`src/rtl/ram_read_realigner.sv`:
```
// Read-side byte-lane realigner: one issue per request, rotates lane data back into address order.
// Optional macro RD_SIGN_EXT_EN enables sign extension of byte/half results when req_signed is set.
module ram_read_realigner #(
  parameter int ADDR_W     = 18,
  parameter int RD_LATENCY = 1
) (
  input  logic              clk,
  input  logic              rst,
  input  logic              req_valid,
  output logic              req_ready,
  input  logic [ADDR_W-1:0] req_addr,
  input  logic [1:0]        req_size,
  input  logic              req_signed,
  output logic [ADDR_W-3:0] lane_addr_0,
  output logic [ADDR_W-3:0] lane_addr_1,
  output logic [ADDR_W-3:0] lane_addr_2,
  output logic [ADDR_W-3:0] lane_addr_3,
  output logic              lane_rden,
  input  logic [7:0]        lane_q_0,
  input  logic [7:0]        lane_q_1,
  input  logic [7:0]        lane_q_2,
  input  logic [7:0]        lane_q_3,
  output logic              rsp_valid,
  input  logic              rsp_ready,
  output logic [31:0]       rsp_data
);

  localparam int WW = ADDR_W - 2;

  typedef enum logic [1:0] {IDLE, ISSUE, WAIT, RESP} state_t;

  state_t          state_q, state_d;
  logic [1:0]      cnt_q, cnt_d;
  logic [1:0]      off_q, off_d;
  logic [1:0]      size_q, size_d;
  logic [WW-1:0]   lane_addr_q [4];
  logic [WW-1:0]   lane_addr_d [4];
  logic [31:0]     rsp_data_q, rsp_data_d;

  logic [7:0]      lane_q [4];
  logic [WW-1:0]   base, base_inc;
  logic [31:0]     rot, fmt;
  logic            ext_b, ext_h;

  assign lane_q[0] = lane_q_0;
  assign lane_q[1] = lane_q_1;
  assign lane_q[2] = lane_q_2;
  assign lane_q[3] = lane_q_3;

  assign lane_addr_0 = lane_addr_q[0];
  assign lane_addr_1 = lane_addr_q[1];
  assign lane_addr_2 = lane_addr_q[2];
  assign lane_addr_3 = lane_addr_q[3];
  assign rsp_data    = rsp_data_q;

`ifdef RD_SIGN_EXT_EN
  logic signed_q, signed_d;
  assign ext_b = signed_q & rot[7];
  assign ext_h = signed_q & rot[15];
`else
  logic unused_signed;
  assign unused_signed = req_signed;
  assign ext_b = 1'b0;
  assign ext_h = 1'b0;
`endif

  always_comb begin
    state_d    = state_q;
    cnt_d      = cnt_q;
    off_d      = off_q;
    size_d     = size_q;
    lane_addr_d = lane_addr_q;
    rsp_data_d = rsp_data_q;
`ifdef RD_SIGN_EXT_EN
    signed_d   = signed_q;
`endif
    req_ready  = 1'b0;
    lane_rden  = 1'b0;
    rsp_valid  = 1'b0;
    base       = req_addr[ADDR_W-1:2];
    base_inc   = base + WW'(1);

    // Byte k of the result comes from the lane holding address base+o+k.
    rot = '0;
    for (int k = 0; k < 4; k++) begin
      rot[8*k +: 8] = lane_q[off_q + 2'(k)];
    end

    case (size_q)
      2'b00:   fmt = {{24{ext_b}}, rot[7:0]};
      2'b01:   fmt = {{16{ext_h}}, rot[15:0]};
      default: fmt = rot;
    endcase

    unique case (state_q)
      IDLE: begin
        req_ready = rst;
        if (req_valid && rst) begin
          off_d  = req_addr[1:0];
          size_d = req_size;
`ifdef RD_SIGN_EXT_EN
          signed_d = req_signed;
`endif
          // Lanes below the offset belong to the following word.
          for (int i = 0; i < 4; i++) begin
            lane_addr_d[i] = (2'(i) < req_addr[1:0]) ? base_inc : base;
          end
          state_d = ISSUE;
        end
      end
      ISSUE: begin
        lane_rden = 1'b1;
        cnt_d     = 2'(RD_LATENCY - 1);
        state_d   = WAIT;
      end
      WAIT: begin
        if (cnt_q == 2'd0) begin
          rsp_data_d = fmt;
          state_d    = RESP;
        end else begin
          cnt_d = cnt_q - 2'd1;
        end
      end
      RESP: begin
        rsp_valid = 1'b1;
        if (rsp_ready) state_d = IDLE;
      end
      default: state_d = IDLE;
    endcase
  end

  always_ff @(posedge clk) begin
    if (!rst) begin
      state_q    <= IDLE;
      cnt_q      <= 2'd0;
      off_q      <= 2'd0;
      size_q     <= 2'd0;
      rsp_data_q <= 32'd0;
      for (int i = 0; i < 4; i++) lane_addr_q[i] <= '0;
`ifdef RD_SIGN_EXT_EN
      signed_q   <= 1'b0;
`endif
    end else begin
      state_q    <= state_d;
      cnt_q      <= cnt_d;
      off_q      <= off_d;
      size_q     <= size_d;
      rsp_data_q <= rsp_data_d;
      for (int i = 0; i < 4; i++) lane_addr_q[i] <= lane_addr_d[i];
`ifdef RD_SIGN_EXT_EN
      signed_q   <= signed_d;
`endif
    end
  end

endmodule
```
`config.mk`:
```
export PLATFORM = asap7
export DESIGN_NAME = ram_read_realigner
export DESIGN_NICKNAME = d
export VERILOG_FILES = /design/src/rtl/ram_read_realigner.sv
export SDC_FILE = /design/constraint.sdc
export NUM_CORES = 1
export LEC_CHECK = 0
export ABC_CLOCK_PERIOD_IN_PS = 640
export BUFFER_PORTS_ARGS = -buffer_cell BUFx2_ASAP7_75t_R
export CAP_MARGIN = 40
export CORE_MARGIN = 1.2
export CORE_UTILIZATION = 50
export CORNER = WC
export DETAILED_ROUTE_END_ITERATION = 8
export GPL_ROUTABILITY_DRIVEN = 0
export PLACE_DENSITY = 0.87
export SLEW_MARGIN = 20
export SYNTH_ARGS = -nofsm -noshare
export SYNTH_HDL_FRONTEND = slang
export SYNTH_SLANG_ARGS = --single-unit
```
`constraint.sdc`:
```
# times in ps, capacitances in fF
create_clock -name clk -period 640 [get_ports clk]
set_input_delay 128 -clock clk [delete_from_list [all_inputs] [get_ports clk]]
set_output_delay 128 -clock clk [all_outputs]
set_load 0.5 [all_outputs]
```
### After elaboration in Yosys (flattened, before gate mapping)

Cells that the tools add are included.

* memories: 0
* RAM bits: 0
* bits in read-only memories: 0
* logic and storage cells: 67
* input port bits: 57
* bits in latches: 0
* output and inout bits: 99
* register bits: 104

* equal/unequal tests: 8
* add/subtract/negate cells: 5
* div/mod/pow operators: 0
* multipliers: 0
* shifts and indexed selects: 0
* reductions and logical operators: 9
* multiplexer cells: 25
* bitwise logic cells: 4
* $lt $le $gt $ge: 7

Operators with widths (count)
* $bmux W8 S2: 4
* $mux W8: 8
* $pmux W32 S2: 1
* $mux W16: 3
* $add A16 B1 Y16 const B: 1
* $ge A3 B3 Y1 const B: 4
* $not A2 Y3: 4
* $mux W2: 4
* $ne A2 B2 Y1 const B: 4
* $pmux W2 S4: 1
* $logic_not A2 Y1: 3
* $reduce_and A2 Y1: 3
* $add A2 B2 Y2 const B: 2
* $eq A2 B1 Y1 const B: 2
* $eq A2 B2 Y1 const B: 2
* $lt A1 B2 Y1 const A: 2
* $pmux W2 S2: 1
* $mux W1: 3
* $reduce_and A3 Y1: 1
* $add A2 B1 Y2 const B: 1
* $lt A2 B2 Y1 const A: 1
* $reduce_bool A2 Y1: 1
* $sub A2 B1 Y2 const B: 1
* $logic_and A1 B1 Y1: 1

### Logic depth before layout (Yosys ltp)

Gate-level depths: netlist (run 1).

* depth in word-level cells: 6
* depth in mapped cells: 8
* depth with buffers taken out: 4

### Least setup slack after synthesis (run 1)

No wires, ideal clock.

* kind: in2reg
* start: input port req_addr[5]
* end: register lane_addr_q (netlist bit lane_addr_2[7])
* setup slack: 220.5 ps
* arrival: 392.2 ps
* required time: 612.7 ps
* cell stages on the path: 7
* setup time: 27.3 ps
* cell sequence: BUFx6f > AND5x2 > BUFx6f > AND3x1 > XOR2x1 > OA211x2 > BUFx3

* longest elaborated chain between the ends: 2

Ends and longest elaborated chain
* start, declared: line 11 `input logic [ADDR_W-1:0] req_addr,`
* $add A16 B1 Y16: line 81 `base_inc = base + WW'(1);`
* $mux W16: line 106 `lane_addr_d[i] = (2'(i) < req_addr[1:0]) ? base_inc : base;`
* end, declared: line 36 `logic [WW-1:0] lane_addr_q [4];`

Every way passes these cells.
A chain may end at the register's enable or synchronous reset.

### Worst setup path after layout (run 1)

* start: register state_q[0]
* end: output port req_ready

* longest elaborated chain between the ends: 2

Ends and longest elaborated chain
* start, declared: line 32 `state_t state_q, state_d;`
* start signal, assigned: line 144 `state_q <= state_d;`
* $logic_not A2 Y1: line 95 `unique case (state_q)`
* $mux W1: line 95
* end, declared: line 10 `output logic req_ready,`

Every way passes these cells.

==> out/qor.yml, run 1 <==
run_status:
  status: "completed"
timing:
  finalMaxSlewViolations: 0
  finalSetupViolCount: 0
  worst_slew_pin_slew_ps: 200
  rsz0062_at_grt: "false"
  finalCritPeriodShare_pct: 74.3
  hold_viol_final: 0
  setup_tns_ps: 0
  fmax_mhz: 2100
  slew_headroom_pct: 37.5
  fin_crit_ps: 476
  final.setup_skew_ps: 8.38
job:
  maxCapViolCount: 0
hold_path:
  min_to: "state_q[1]"
  min-delay-path-class: "in2reg"
  min_from: "rsp_ready"
  min_delay_path_depth: 2
cts:
  cts_hold_buf: 0
  worstSkewPairLatency_ps: 100
  ctsResizeCount: 0
  cts_tree: "built"
  cts_root_buffer: "BUFx4"
  cts_post_setup_buffers_inserted: 0
  cts_buffers: 9
  cts.reportedPaths.clkPinSlew_ps: 51
  htreeDepth: 3
  clkSinkCount: 104
  cts_max_path_buffers: 2
route:
  drc: 0
  post_drt_wl_per_cell_um: 2.04
  routed_via_density: 7.19
  wl_m3_um: 919
  first_pass_iters: 3
  ant_nets: 0
  totalWireLength_um: 1960
  m2Wirelength_um: 714
  vias: 6887
  m4_length_um: 233
  drtIter0Drc: 217
floorplan:
  core_um2: 187
  die_w_um: 16.3
  die_area_um2: 266
  start_util_pct: 51.9
  num_rows: 50
  dieHeight_um: 16.3
  pin_count: 156
setup_path:
  path_delay_family: "flip-flops"
  crit_required_ps: 512
  crit_path_end_kind: "output port"
  crit_type: "reg2out"
  worst-path-buf-inv: 1
  worstPathArrival_ps: 348
  crit_path_cell_trace: "AND3x1, BUFx2"
  r2r_cells: 4
  r2r_start: "state_q[0]"
  crit_fanout: 11
  start_kind: "flop"
  ff2ff_setup_slack_ps: 181
  critPathMaxStageDelay_ps: 139
  reg2reg_to: "lane_addr_3[7]"
  slowest_stage: "DFFHQNx1"
synth:
  yosys_warnings: 1
  ys_types: 36
  yosys.area.top_type: "DFFHQNx1"
  syn_nets: 866
  syn_inst: 809
  synth_area_um2: 96.8
  ys_ff_latch: 104
  seq_area_frac_synth_pct: 31.3
  syn_area_per_cell_um2: 0.120
  yosys-top-cells-area: "DFFHQNx1 31%, OA211x2 11%, BUFx2 7.8%"
  synth_top_area_share_pct: 31.3
place:
  post_dp_cell_area_um2: 101
  io_buffers: 154
  place_hpwl_um: 1400
global_route:
  grt_pass1_vias: 6335
  grt_pass1_wl_um: 3080
  track_usage_pct: 8.83
  grt_start_max_net_pins: 75
  grt_overflow: 0
power:
  comb_power_share_pct: 26.3
  cellPowerDensity_nw_per_um2: 3750
  leakage_nw: 1300
  seqPwrFrac_pct: 45.1
  p_int_w: 0.000278
  p_sw_w: 0.000113
  switching_share_pct: 28.9
  irDropWorstVdd_mv: 1.23
  p_clk_share_pct: 28.6
cells_and_area:
  nNetsFinal: 910
  fill_cells: 976
  drive_gt1_share_pct: 45.9
  antennaDiodeCount: 0
  fin_area_um2: 105
  synthToLayoutAreaGrowth_pct: 8.10
-- sequential cells by signal, indices dropped and copies added, names as in the netlist --
signal	cells
cnt_q	2
lane_addr_0	16
lane_addr_1	16
lane_addr_2	16
lane_addr_3	16
off_q	2
rsp_data	32
size_q	2
state_q	2
-- stage by stage --
stage	utilization (%)	worst slack (ps)	hold slack, ps	cells	total power, W
6_report	56.1	164	35.6	958	0.000392
2_1_floorplan	-	220	90.9	809	0.000270
3_3_place_gp	54.3	121	94.0	940	0.000285
3_5_place_dp	54.3	116	95.2	940	0.000286
5_1_grt	56.1	149	25.6	958	0.000405
4_1_cts	55.8	161	30.6	956	0.000393
-- logic make-up after synthesis --
kind of cell,count (synthesis),share of synthesized area [%]
flip-flops,104,31.3
buffers and inverters,256,16.6
AO/OA/AOI/OAI,199,24.7
AND/OR/NAND/NOR,211,20.8
XOR/XNOR,39,6.63
-- routing by layer --
metal | up-vias | GRT usage, % | part of all wire (%)
M3 | 427 | 17.1 | 47
M2 | 3659 | 19.8 | 37
M1 | 2719 | - | -
M4 | 82 | 3.20 | 12
M5 | 0 | 3.04 | 4.5
M6 | 0 | 0 | 0
M7 | - | 0 | 0
-- cell usage in the layout, fill, tap and decap left out, types with 4 or more instances in the layout --
cell / count
BUFx4: 9
XNOR2x2: 9
INVx1: 122
AND5x1: 12
AND4x1: 23
OA21x2: 23
OA211x2: 94
XOR2x1: 11
NOR2x1: 6
DFFHQNx1: 102
BUFx2: 157
AOI211x1: 25
AO21x1: 18
AO21x2: 9
OR3x1: 9
AND3x1: 45
OR2x2: 18
BUFx3: 4
NAND2x1: 61
AND2x2: 26
XOR2x2: 19
AOI21x1: 27
-- worst max-delay path by stage --
stage                       to        start  slack (ps)  cells after the start
6_report             req_ready   state_q[0]         164                      2
3_5_place_dp   lane_addr_2[15]  req_addr[2]         116                      5
5_1_grt              req_ready   state_q[0]         149                      2
2_1_floorplan   lane_addr_2[7]  req_addr[5]         220                      7
4_1_cts              req_ready   state_q[0]         161                      2
3_3_place_gp   lane_addr_2[15]  req_addr[2]         121                      5
-- layout make-up --
type | instances | area (um2) | area share, %
inverter | 124 | 5.47 | 5.22
timing repair buffer | 165 | 12.6 | 12.0
multi-input combinational | 449 | 50.5 | 48.2
tap | 100 | 2.92 | 2.79
clock buffer | 13 | 2.11 | 2.02
sequential | 104 | 30.4 | 29.0
clock inverter | 3 | 0.773 | 0.738
-- power groups by stage --
stage / Clock, W / Sequential (W) / Combinational, W
2_1_floorplan: 0 / 0.000182 / 0.0000887
3_3_place_gp: 0 / 0.000183 / 0.000102
3_5_place_dp: 0 / 0.000183 / 0.000103
4_1_cts: 0.000113 / 0.000177 / 0.000103
5_1_grt: 0.000118 / 0.000178 / 0.000109
6_report: 0.000112 / 0.000177 / 0.000103
-- worst reg2reg max path: cells and delay by family (launching register included) --
family / cells / stage delay (ps)
and+or+nand+nor: 2 / 165
buffers and inverters: 1 / 98
DFF: 1 / 139
AOI/OAI and AO/OA: 1 / 38
-- cell usage after synthesis, drive strengths merged --
| cell | instances |
|---|---|
| BUF | 132 |
| INV | 124 |
| DFFHQN | 104 |
| OA211 | 94 |
| NAND2 | 62 |
| AND3 | 46 |
| XOR2 | 30 |
| AND2 | 27 |
| AO21 | 27 |
| AOI21 | 27 |
| AOI211 | 25 |
| AND4 | 24 |
| OA21 | 23 |
| OR2 | 18 |
| AND5 | 14 |
| OR3 | 9 |
| XNOR2 | 9 |
| NOR2 | 6 |
| OR4 | 3 |
| NAND3 | 2 |
| OA31 | 2 |
| OAI21 | 1 |
Note: power is estimated with default switching activity, not from simulation.
==> run 2, diff against run 1 <==
--- a/config.mk
+++ b/config.mk
@@ -5,7 +5,7 @@
 export SDC_FILE = /design/constraint.sdc
 export NUM_CORES = 1
 export LEC_CHECK = 0
-export ABC_CLOCK_PERIOD_IN_PS = 640
+export ABC_CLOCK_PERIOD_IN_PS = 400
 export BUFFER_PORTS_ARGS = -buffer_cell BUFx2_ASAP7_75t_R
 export CAP_MARGIN = 40
 export CORE_MARGIN = 1.2
@@ -13,7 +13,7 @@
 export CORNER = WC
 export DETAILED_ROUTE_END_ITERATION = 8
 export GPL_ROUTABILITY_DRIVEN = 0
-export PLACE_DENSITY = 0.87
+export PLACE_DENSITY = 0.9
 export SLEW_MARGIN = 20
 export SYNTH_ARGS = -nofsm -noshare
 export SYNTH_HDL_FRONTEND = slang
==> constraint.sdc (replaced) <==
# times in ps, capacitances in fF
create_clock -name clk -period 400 [get_ports clk]
set_input_delay 80 -clock clk [delete_from_list [all_inputs] [get_ports clk]]
set_output_delay 80 -clock clk [all_outputs]
set_load 0.5 [all_outputs]
==> out/qor.yml, run 2 (synthesized netlist as in run 1, its figures left out) <==
run_status:
  status: "completed"
global_route:
  grt_overflow: 0
  grt_start_max_net_pins: 73
  track_usage_pct: 9.08
  grt_pass1_vias: 6629
  grt_pass1_wl_um: 3190
place:
  place_hpwl_um: 1490
  pre_cts_slack_ps: 2.71
  io_buffers: 154
route:
  first_pass_iters: 4
  drtIter0Drc: 180
  ant_nets: 0
  wl_m3_um: 957
  m4_length_um: 245
  vias: 7047
  post_drt_wl_per_cell_um: 2.00
  drc: 0
  totalWireLength_um: 2010
  routed_via_density: 7.03
  m2Wirelength_um: 721
setup_path:
  crit_type: "reg2out"
  ff2ff_setup_slack_ps: 17
  slowest_stage: "DFFHQNx1"
  crit_path_frequent_cell: "BUFx3"
  worst-path-buf-inv: 3
  r2r_start: "state_q[0]"
  reg2reg_to: "rsp_data[19]"
  worstPathArrival_ps: 314
  crit_required_ps: 320
  crit_path_end_kind: "output port"
  crit_path_cell_trace: "BUFx3, INVx2, AND2x2, BUFx3"
  crit_fanout: 4
  critPathMaxStageDelay_ps: 105
  start_kind: "flop"
  path_delay_family: "flip-flops"
  r2r_cells: 6
power:
  seqPwrFrac_pct: 45.8
  comb_power_share_pct: 28.2
  leakage_nw: 1360
  irDropWorstVdd_mv: 2.56
  p_sw_w: 0.000190
  p_clk_share_pct: 25.9
  total_power_w: 0.000616
  cellPowerDensity_nw_per_um2: 5700
  switching_share_pct: 30.8
  p_int_w: 0.000425
cells_and_area:
  nNetsFinal: 955
  synthToLayoutAreaGrowth_pct: 11.6
  drive_gt1_share_pct: 48.7
  multi_input_area_um2: 50.5
  antennaDiodeCount: 0
  layout_commonest_cell: "BUFx2"
  ff_latch_area_um2: 30.4
  fill_cells: 914
  fin_util_pct: 57.9
  final_cell_mix: "192 x BUFx2, 121 x INVx1, 102 x DFFHQNx1"
  largest_register_ffs: 32
timing:
  setup_tns_ps: 0
  hold_viol_final: 0
  final.setup_skew_ps: 10.3
  worst_slew_pin_slew_ps: 176
  rsz0062_at_grt: "true"
  holdWs_ps: 7.63
  fmax_mhz: 2540
  fin_crit_ps: 394
  slew_headroom_pct: 45.1
  finalCritPeriodShare_pct: 98.4
  finalSetupViolCount: 0
  finalWorstSetupSlack_ps: 6.31
  finalMaxSlewViolations: 0
cts:
  worstSkewPairLatency_ps: 102
  cts_root_buffer: "BUFx4"
  clkSinkCount: 104
  cts_buffers: 9
  cts_tree: "built"
  cts_max_path_buffers: 2
  cts.reportedPaths.clkPinSlew_ps: 55
  htreeDepth: 3
floorplan:
  num_rows: 50
  start_util_pct: 51.9
  core_um2: 187
  die_area_um2: 266
  dieHeight_um: 16.3
  pin_count: 156
  die_w_um: 16.3
hold_path:
  min_from: "rsp_ready"
  min_to: "state_q[1]"
  min-delay-path-class: "in2reg"
  min_delay_path_depth: 3
job:
  maxCapViolCount: 0
## run 2: stage by stage
step                cell area (um2)  instances
global placement                105        976
finish                          108       1003
floorplan                      96.8        809
detailed placement              105        976
CTS                             108        996
global route                    108       1003
## run 2: timing repair
action / 4_1_cts / 5_1_grt
setup buffers: 2 / 5
setup endpoints to repair: 1 / 13
resized for setup: 3 / 1
pin swaps: 0 / 0
hold buffers: 2 / 2
endpoints found under the hold margin: 2 / 2
## run 2: layout make-up
cell class	count	area share (%)
flip-flops and latches	104	28.1
multi-input cells	449	46.7
inverters	124	5.07
well taps	100	2.70
clock inverters	6	1.23
repair buffers	210	15.0
clock buffers	10	1.25
## run 2: power by group through the flow
stage	Combinational, W	Sequential (W)	Clock, W
3_3_place_gp	0.000169	0.000292	0
5_1_grt	0.000184	0.000284	0.000169
2_1_floorplan	0.000141	0.000291	0
4_1_cts	0.000174	0.000282	0.000161
6_report	0.000174	0.000282	0.000160
3_5_place_dp	0.000172	0.000293	0
## run 2: worst max path at each step
stage,startpoint,end,slack [ps],depth (start not counted)
after CTS,state_q[0],lane_rden,0.8,4
after detailed placement,rst,lane_addr_3[3],3,5
after global routing,state_q[0],lane_rden,-12,4
final,state_q[0],lane_rden,6,4
after global placement,rst,lane_addr_3[2],7,5
after floorplan,state_q[0],rsp_data[10],26,8
## run 2: worst register-to-register path: stages (launching register included)
cell      delay [ps]
DFFHQNx1         104
BUFx3             43
NAND2x1           21
OR3x1             72
BUFx2             59
NAND2x1           23
OA211x2           41
## run 2: layer usage
metal / GRT usage, % / part of all wire, %
M5: 2.81 / 4.2
M6: 0 / 0
M7: 0 / 0
M2: 20.3 / 36
M3: 17.9 / 48
M4: 3.16 / 12
==> run 3, diff against run 2 <==
--- a/config.mk
+++ b/config.mk
@@ -14,6 +14,7 @@
 export DETAILED_ROUTE_END_ITERATION = 8
 export GPL_ROUTABILITY_DRIVEN = 0
 export PLACE_DENSITY = 0.9
+export REMOVE_ABC_BUFFERS = 1
 export SLEW_MARGIN = 20
 export SYNTH_ARGS = -nofsm -noshare
 export SYNTH_HDL_FRONTEND = slang
==> out/qor.yml, run 3 (synthesized netlist as in run 1, its figures left out) <==
run_status:
  status: "completed"
setup_path:
  r2r_cells: 5
  reg2reg_to: "lane_addr_3[11]"
  r2r_start: "state_q[0]"
  ff2ff_setup_slack_ps: 18
  crit_path_end_kind: "output port"
  crit_required_ps: 320
  start_kind: "flop"
  crit_fanout: 3
  crit_type: "reg2out"
  worstPathArrival_ps: 308
timing:
  hold_viol_final: 0
  finalCritPeriodShare_pct: 97.1
  finalWorstSetupSlack_ps: 11.7
  final.setup_skew_ps: 8.03
  finalSetupViolCount: 0
  fin_crit_ps: 388
  finalMaxSlewViolations: 0
  rsz0062_at_grt: "false"
  fmax_mhz: 2580
  setup_tns_ps: 0
  slew_headroom_pct: 41.4
  worst_slew_pin_slew_ps: 188
floorplan:
  num_rows: 50
  pin_count: 156
  dieHeight_um: 16.3
  core_um2: 187
  start_util_pct: 51.9
  die_area_um2: 266
  die_w_um: 16.3
cells_and_area:
  layout_commonest_cell: "BUFx2"
  antennaDiodeCount: 0
  fin_util_pct: 56.9
  largest_register_ffs: 32
  synthToLayoutAreaGrowth_pct: 9.65
  final_cell_mix: "176 x BUFx2, 122 x INVx1, 102 x DFFHQNx1"
  nNetsFinal: 942
  drive_gt1_share_pct: 47.9
power:
  cellPowerDensity_nw_per_um2: 5600
  leakage_nw: 1330
  p_clk_share_pct: 23.8
  seqPwrFrac_pct: 47.4
  comb_power_share_pct: 28.8
  irDropWorstVdd_mv: 2.03
  switching_share_pct: 29.3
  p_int_w: 0.000419
  p_sw_w: 0.000175
cts:
  worstSkewPairLatency_ps: 99
  cts_root_buffer: "BUFx4"
  cts_tree: "built"
  cts_max_path_buffers: 2
  cts_buffers: 9
  htreeDepth: 3
  clkSinkCount: 104
  cts.reportedPaths.clkPinSlew_ps: 47
hold_path:
  min-delay-path-class: "in2reg"
  min_delay_path_depth: 2
  min_from: "req_size[0]"
  min_to: "size_q[0]"
route:
  m2Wirelength_um: 729
  routed_via_density: 7.22
  post_drt_wl_per_cell_um: 2.04
  drc: 0
  drtIter0Drc: 150
  vias: 7136
  m4_length_um: 266
  ant_nets: 0
  totalWireLength_um: 2020
  wl_m3_um: 954
  first_pass_iters: 4
global_route:
  grt_overflow: 0
  grt_pass1_vias: 6486
  grt_start_max_net_pins: 57
  track_usage_pct: 9.13
  grt_pass1_wl_um: 3190
job:
  maxCapViolCount: 0
place:
  io_buffers: 154
  place_hpwl_um: 1480
  pre_cts_slack_ps: 14.0
run 3: critical path, cell delays in order, from the launching register on:
cell,delay [ps]
DFFHQNx1,95
BUFx2,36
AND3x2,47
BUFx2,31
run 3: through the flow:
stage | cells | cell area [um2] | power [W] | hold slack, ps
after global placement | 969 | 104 | 0.000461 | 95.6
after CTS | 986 | 106 | 0.000597 | 4.35
final | 989 | 106 | 0.000595 | 8.77
after floorplan | 677 | 86.2 | 0.000407 | 74.1
after global routing | 989 | 106 | 0.000615 | 1.12
after detailed placement | 969 | 104 | 0.000463 | 94.6
run 3: layout make-up:
| class | count | area, um2 |
|---|---|---|
| sequential | 104 | 30.4 |
| clock buffer | 12 | 1.50 |
| fill | 968 | 80.5 |
| inverter | 124 | 5.47 |
| timing repair buffer | 197 | 15.2 |
| tap | 100 | 2.92 |
| clock inverter | 3 | 0.292 |
| multi-input combinational | 449 | 50.5 |
run 3: what timing repair did:
action,in CTS,in global routing
hold endpoints to repair,1,0
endpoints found under the setup margin,2,18
setup buffers,1,3
hold buffers,1,0
resized for setup,1,4
run 3: worst max-delay path by stage:
stage	startpoint	end	slack, ps	cells after the start
after floorplan	off_q[1]	rsp_data[16]	-230	4
after global placement	req_addr[6]	lane_addr_2[15]	15	6
after detailed placement	off_q[1]	rsp_data[1]	14	4
after CTS	off_q[1]	rsp_data[19]	0.9	4
after global routing	state_q[1]	req_ready	0.2	3
final	state_q[1]	req_ready	12	3
run 3: metal layers:
metal	up-vias	GRT usage, %	share of wire (%)
M1	2781	-	-
M2	3774	20.4	36
M3	509	18.0	47
M4	70	3.41	13
M5	2	2.70	3.2
M6	0	0	0
M7	-	0	0
run 3: power by group through the flow:
stage / combinational (W) / sequential (W) / clock [W]
floorplan: 0.000110 / 0.000297 / 0
global placement: 0.000168 / 0.000292 / 0
detailed placement: 0.000170 / 0.000293 / 0
global route: 0.000181 / 0.000283 / 0.000150
finish: 0.000171 / 0.000282 / 0.000142
CTS: 0.000171 / 0.000282 / 0.000143
